`src/rtl/pc_unit.sv`:
```
// pc_unit: fetch-stage program counter with relative branch and a
// hardware return-address stack (RAS).
//
// Ops (highest priority first, only one executes per cycle):
//   pc_ret  : PC <= most recent return address, pop (holds and flags
//             ras_udf when the stack is empty)
//   pc_call : push PC + STEP, PC <= PC_in (overwrites the oldest entry
//             and flags ras_ovf when the stack is full)
//   pc_ld   : PC <= PC_in
//   pc_br   : PC <= PC + BR_off
//   pc_inc  : PC <= PC + STEP
//   none    : hold
//
// Ports:
//   CLK, RESET            clock, synchronous active-high reset
//   pc_inc/ld/br/call/ret op strobes
//   ras_clr               clears the sticky ras_ovf / ras_udf flags
//   PC_in                 jump / call target
//   BR_off                two's-complement branch offset
//   PC_out                registered program counter
//   ras_empty, ras_full   decoded from the registered stack count
//   ras_ovf, ras_udf      sticky overflow / underflow flags
//
// All outputs come straight from flops; there is no input-to-output
// combinational path.

module pc_unit #(
    parameter int unsigned        WIDTH     = 32,
    parameter int unsigned        STEP      = 4,
    parameter logic [WIDTH-1:0]   RESET_VEC = '0,
    parameter int unsigned        RAS_DEPTH = 4
) (
    input  logic             CLK,
    input  logic             RESET,
    input  logic             pc_inc,
    input  logic             pc_ld,
    input  logic             pc_br,
    input  logic             pc_call,
    input  logic             pc_ret,
    input  logic             ras_clr,
    input  logic [WIDTH-1:0] PC_in,
    input  logic [WIDTH-1:0] BR_off,
    output logic [WIDTH-1:0] PC_out,
    output logic             ras_empty,
    output logic             ras_full,
    output logic             ras_ovf,
    output logic             ras_udf
);

    localparam int unsigned PTR_W = $clog2(RAS_DEPTH);
    localparam int unsigned CNT_W = $clog2(RAS_DEPTH + 1);
    localparam logic [CNT_W-1:0] CNT_MAX = CNT_W'(RAS_DEPTH);

    logic [WIDTH-1:0] pc_q,  pc_d;
    logic [PTR_W-1:0] ptr_q, ptr_d;   // next slot to write
    logic [CNT_W-1:0] cnt_q, cnt_d;   // valid entries, saturates at RAS_DEPTH
    logic             ovf_q, ovf_d;
    logic             udf_q, udf_d;

    // Stack storage is intentionally not reset; it is only read when
    // cnt_q is non-zero.
    logic [WIDTH-1:0] ras_mem_q [RAS_DEPTH];

    logic             wr_en;
    logic [WIDTH-1:0] wr_data;
    logic [PTR_W-1:0] top_ptr;
    logic             is_empty;
    logic             is_full;

    assign is_empty = (cnt_q == '0);
    assign is_full  = (cnt_q == CNT_MAX);
    // The pointer wraps naturally because RAS_DEPTH is a power of two.
    assign top_ptr  = ptr_q - PTR_W'(1);
    assign wr_data  = pc_q + WIDTH'(STEP);

    always_comb begin
        pc_d  = pc_q;
        ptr_d = ptr_q;
        cnt_d = cnt_q;
        wr_en = 1'b0;
        // Clear first so that a flag-setting event below overrides it.
        ovf_d = ras_clr ? 1'b0 : ovf_q;
        udf_d = ras_clr ? 1'b0 : udf_q;

        if (pc_ret) begin
            if (is_empty) begin
                udf_d = 1'b1;
            end else begin
                pc_d  = ras_mem_q[top_ptr];
                ptr_d = top_ptr;
                cnt_d = cnt_q - CNT_W'(1);
            end
        end else if (pc_call) begin
            // When full, ptr_q already points at the oldest entry, so the
            // write naturally evicts it.
            wr_en = 1'b1;
            ptr_d = ptr_q + PTR_W'(1);
            pc_d  = PC_in;
            if (is_full) begin
                ovf_d = 1'b1;
            end else begin
                cnt_d = cnt_q + CNT_W'(1);
            end
        end else if (pc_ld) begin
            pc_d = PC_in;
        end else if (pc_br) begin
            pc_d = pc_q + BR_off;
        end else if (pc_inc) begin
            pc_d = pc_q + WIDTH'(STEP);
        end
    end

    always_ff @(posedge CLK) begin
        if (RESET) begin
            pc_q  <= RESET_VEC;
            ptr_q <= '0;
            cnt_q <= '0;
            ovf_q <= 1'b0;
            udf_q <= 1'b0;
        end else begin
            pc_q  <= pc_d;
            ptr_q <= ptr_d;
            cnt_q <= cnt_d;
            ovf_q <= ovf_d;
            udf_q <= udf_d;
        end
    end

    // A reset cycle discards the op, including any push.
    always_ff @(posedge CLK) begin
        if (!RESET && wr_en) begin
            ras_mem_q[ptr_q] <= wr_data;
        end
    end

    assign PC_out    = pc_q;
    assign ras_empty = is_empty;
    assign ras_full  = is_full;
    assign ras_ovf   = ovf_q;
    assign ras_udf   = udf_q;

endmodule

```
`config.mk`:
```
export PLATFORM = asap7
export DESIGN_NAME = pc_unit
export DESIGN_NICKNAME = d
export VERILOG_FILES = /design/src/rtl/pc_unit.sv
export SDC_FILE = /design/constraint.sdc
export NUM_CORES = 1
export LEC_CHECK = 0
export ABC_AREA = 1
export BUFFER_PORTS_ARGS = -buffer_cell BUFx2_ASAP7_75t_R
export CORE_MARGIN = 1
export CORE_UTILIZATION = 39
export CORNER = TC
export CTS_CLUSTER_DIAMETER = 40
export DETAILED_ROUTE_END_ITERATION = 7
export PLACE_DENSITY = 0.59
export SYNTH_ARGS = -nofsm -noshare
export SYNTH_HDL_FRONTEND = slang
export SYNTH_SLANG_ARGS = --single-unit
```
`constraint.sdc`:
```
# times in ps, capacitances in fF
create_clock -name CLK -period 370 [get_ports CLK]
set_input_delay 55.5 -clock CLK [delete_from_list [all_inputs] [get_ports CLK]]
set_output_delay 55.5 -clock CLK [all_outputs]
set_load 3 [all_outputs]
```
==> results.md <==
- Crit path cell chain: BUFx3 -> XOR2x2 -> NOR2x1 -> INVx1 -> NOR2x1 -> OAI21x1 -> AOI21x1 -> NOR2x1 -> XNOR2x2 -> NOR2x1 -> OAI21x1 -> AOI21x1
- Slowest cell on the critical path: DFFHQNx1
- Cells after Synth: between 1000 and 1500
- Ys flop type: DFFHQNx1
- Pre-CTS setup slack: 15.8 ps
- Die Wd: about 23 um
- Final ANT Viol Nets: 0
- TritonCTS Buffers: 17
- Post-route setup slack: 9.70 ps
- Yosys warning total: 1
- IO Port Bufs: 107
- Total I/O pin count: roughly 110
- Max-cap violations: 0
- Final wirelength: ~4500 um
- Slew margin rel.: 0.358
- Worst path most repeated cell: NOR2x1
- Post-synthesis cell type count: 38
- Mapped Nets: approximately 1500
- CP bufs+invs: 2
- Fin cells: ~1700
- Final Skew: ~11 ps
- Outcome: complete, no violations
- Leak pwr: between 150 and 200 nW
- CTS tree: done
- DRC Markers: 0
- Clock sink count: 167
- Max-slew violations: 0
- RSZ-0062 raised after global routing: yes
- GPL Wtd Cong: 0.590
- Number of diodes: 0
- Setup TNS: 0 ps
- Commonest cells after routing, fill and taps aside: NOR2x1, DFFHQNx1, INVx1
- Biggest area consumer among synthesized cells: DFFHQNx1
- FF+latch count, synth: around 170
- Die Y: between 20 and 25 um
- Top post-synthesis cells by area: DFFHQNx1, NOR2x1, AOI21x1, AO21x1, NAND2x1
- CTS clk-pin slew, worst paths: around 18 ps
- First-pass GRT wire length: 6630 um
- Vias in the first global route: about 12000
- Dpl hpwl: approximately 3300 um
- Drt wl/cell: between 2 and 3 um
- Worst Setup Start Kind: flip-flop
- FP Rows: 77
- TritonRoute pass-1 iters: 4
- Sequential fraction of the synthesis area: 0.286
- Layout fillers: roughly 2200
- Largest net degree at the start of global routing: 54
- Total power: between 0.002 and 0.003 W
- Via/cell ratio: ~7.5
- PD cells: 14600 nW/um2
- Crit path required time: 439 ps
- Via count: between 10000 and 15000
- Post-synth top area share: 0.286
- Max IR drop VDD: around 4.2 mV
- CTS root buf: BUFx4
- Area growth from synthesis to layout: 10.7%
- Critical setup path kind: reg -> reg
- Htree depth: 4
- Starting Density: 0.393
- Final core occ: 0.435
- Most common cell after layout, fill and taps aside: NOR2x1
- Max FO, Critical Path: 4
- Share of cells above drive strength 1: 0.233
- Tcrit/Tclk final: 0.974
- Cell family with most CP delay: XOR/XNOR gates
- Total gr overflow: 0
- Max clock buf depth: 2
- Cell Area, Synth: roughly 170 um2
- Crit end category: flip-flop
- Syn avg cell area: ~0.12 um2
- Cell Count Post-Placement: around 1700
- Slowest stage delay, CP: 65 ps
- Post-synthesis async set-or-reset flop share: 0
- Final Hold Vio Count: 0
- Nets: roughly 1600
- Slew @ Worst Pin: around 210 ps
- Max frequency: approximately 2800 MHz
- Final worst path period need: about 360 ps
- Global-route usage over all layers: 0.102
- Arr. time, crit path: 430 ps
- Worst hold-check path type: in -> reg
- Iter 0 DRT Violations: between 200 and 250
- CORE AREA: 433 um2
- Setup Viol. Count Final: 0
- Die area: 524 um2
- Worst-Skew Late Latency: 94 ps
power by group:
part / leakage, nW / internal, W / switching [W]
Clock: 9.46 / 0.000342 / 0.000212
Combinational: 106 / 0.000540 / 0.000614
Sequential: 38.0 / 0.000911 / 0.000143
Total: 154 / 0.00179 / 0.000969
worst paths after layout:
path,endpoint,startpoint,depth (start not counted),slack [ps]
setup reg to reg,PC_out[18]$_SDFFE_PP0P_,PC_out[5]$_SDFFE_PP0P_,12,10
setup / recovery,PC_out[18]$_SDFFE_PP0P_,PC_out[5]$_SDFFE_PP0P_,12,10
hold reg to reg,ras_mem_q[0][4]$_DFFE_PP_,ras_mem_q[0][4]$_DFFE_PP_,2,64
hold / removal,PC_out[31]$_SDFFE_PP0P_,PC_in[31],4,11
Yosys cell counts, drive strengths merged (6+ instances only):
| cell | instances |
|---|---|
| AND2 | 47 |
| AND3 | 24 |
| AND4 | 19 |
| AO21 | 158 |
| AO22 | 14 |
| AO221 | 18 |
| AOI21 | 132 |
| BUF | 78 |
| DFFHQN | 167 |
| INV | 168 |
| NAND2 | 129 |
| NAND3 | 8 |
| NOR2 | 208 |
| OA21 | 24 |
| OA211 | 6 |
| OAI21 | 78 |
| OR3 | 90 |
| XNOR2 | 14 |
| XOR2 | 60 |
layer usage:
layer | vias to the layer above | global-route usage | wire (um)
M5 | 0 | 0.0209 | 85
M1 | 5037 | - | -
M4 | 91 | 0.0235 | 339
M6 | 0 | 0 | 0
M2 | 7194 | 0.237 | 1800
M7 | - | 0 | 0
M3 | 650 | 0.214 | 2230
area by class of cell:
cell class,instances,area (um2),share of cell area
tap,154,4.49,0.0238
inverter,168,7.51,0.0398
clock inverter,6,0.467,0.00247
multi-input combinational,1049,108,0.574
timing repair buffer,163,13.3,0.0707
clock buffer,25,5.85,0.0310
sequential,167,48.7,0.258
sequential cells by signal (all words and copies together), names as in the netlist:
| name | cells |
|---|---|
| cnt_q | 3 |
| PC_out | 32 |
| ras_mem_q | 128 |
| ptr_q | 2 |
| ras_ovf | 1 |
| ras_udf | 1 |
cell families (layout without fill, tap and decap cells):
| logic type | Yosys count | in the layout | share of synthesized area |
|---|---|---|---|
| adders and majority gates | 1 | 1 | 0.00120 |
| DFF | 167 | 167 | 0.286 |
| xor gates and xnor gates | 74 | 74 | 0.0698 |
| and+or+nand+nor | 533 | 533 | 0.284 |
| AOI/OAI and AO/OA | 441 | 441 | 0.280 |
| buffers and inverters | 246 | 362 | 0.0787 |
worst reg2reg max path, stage delays in order, from the launching register on:
cell	delay, ps
DFFHQNx1	65
BUFx3	28
XOR2x2	39
NOR2x1	19
INVx1	19
NOR2x1	27
OAI21x1	26
AOI21x1	21
NOR2x1	18
XNOR2x2	38
NOR2x1	12
OAI21x1	12
AOI21x1	14
metrics by stage:
stage,instance area (um2),hold WS (ps)
after floorplan,170,61.8
after CTS,188,5.72
after global routing,189,5.86
after global placement,182,63.2
after detailed placement,182,63.7
final,189,10.7
repair_timing:
item	in CTS	in global routing
hold endpoints to repair	1	0
gates resized for setup	0	2
hold buffers	1	0
setup buffers	0	6
endpoints found under the setup margin	0	6
No activity file was read; power rests on OpenSTA's default activity.
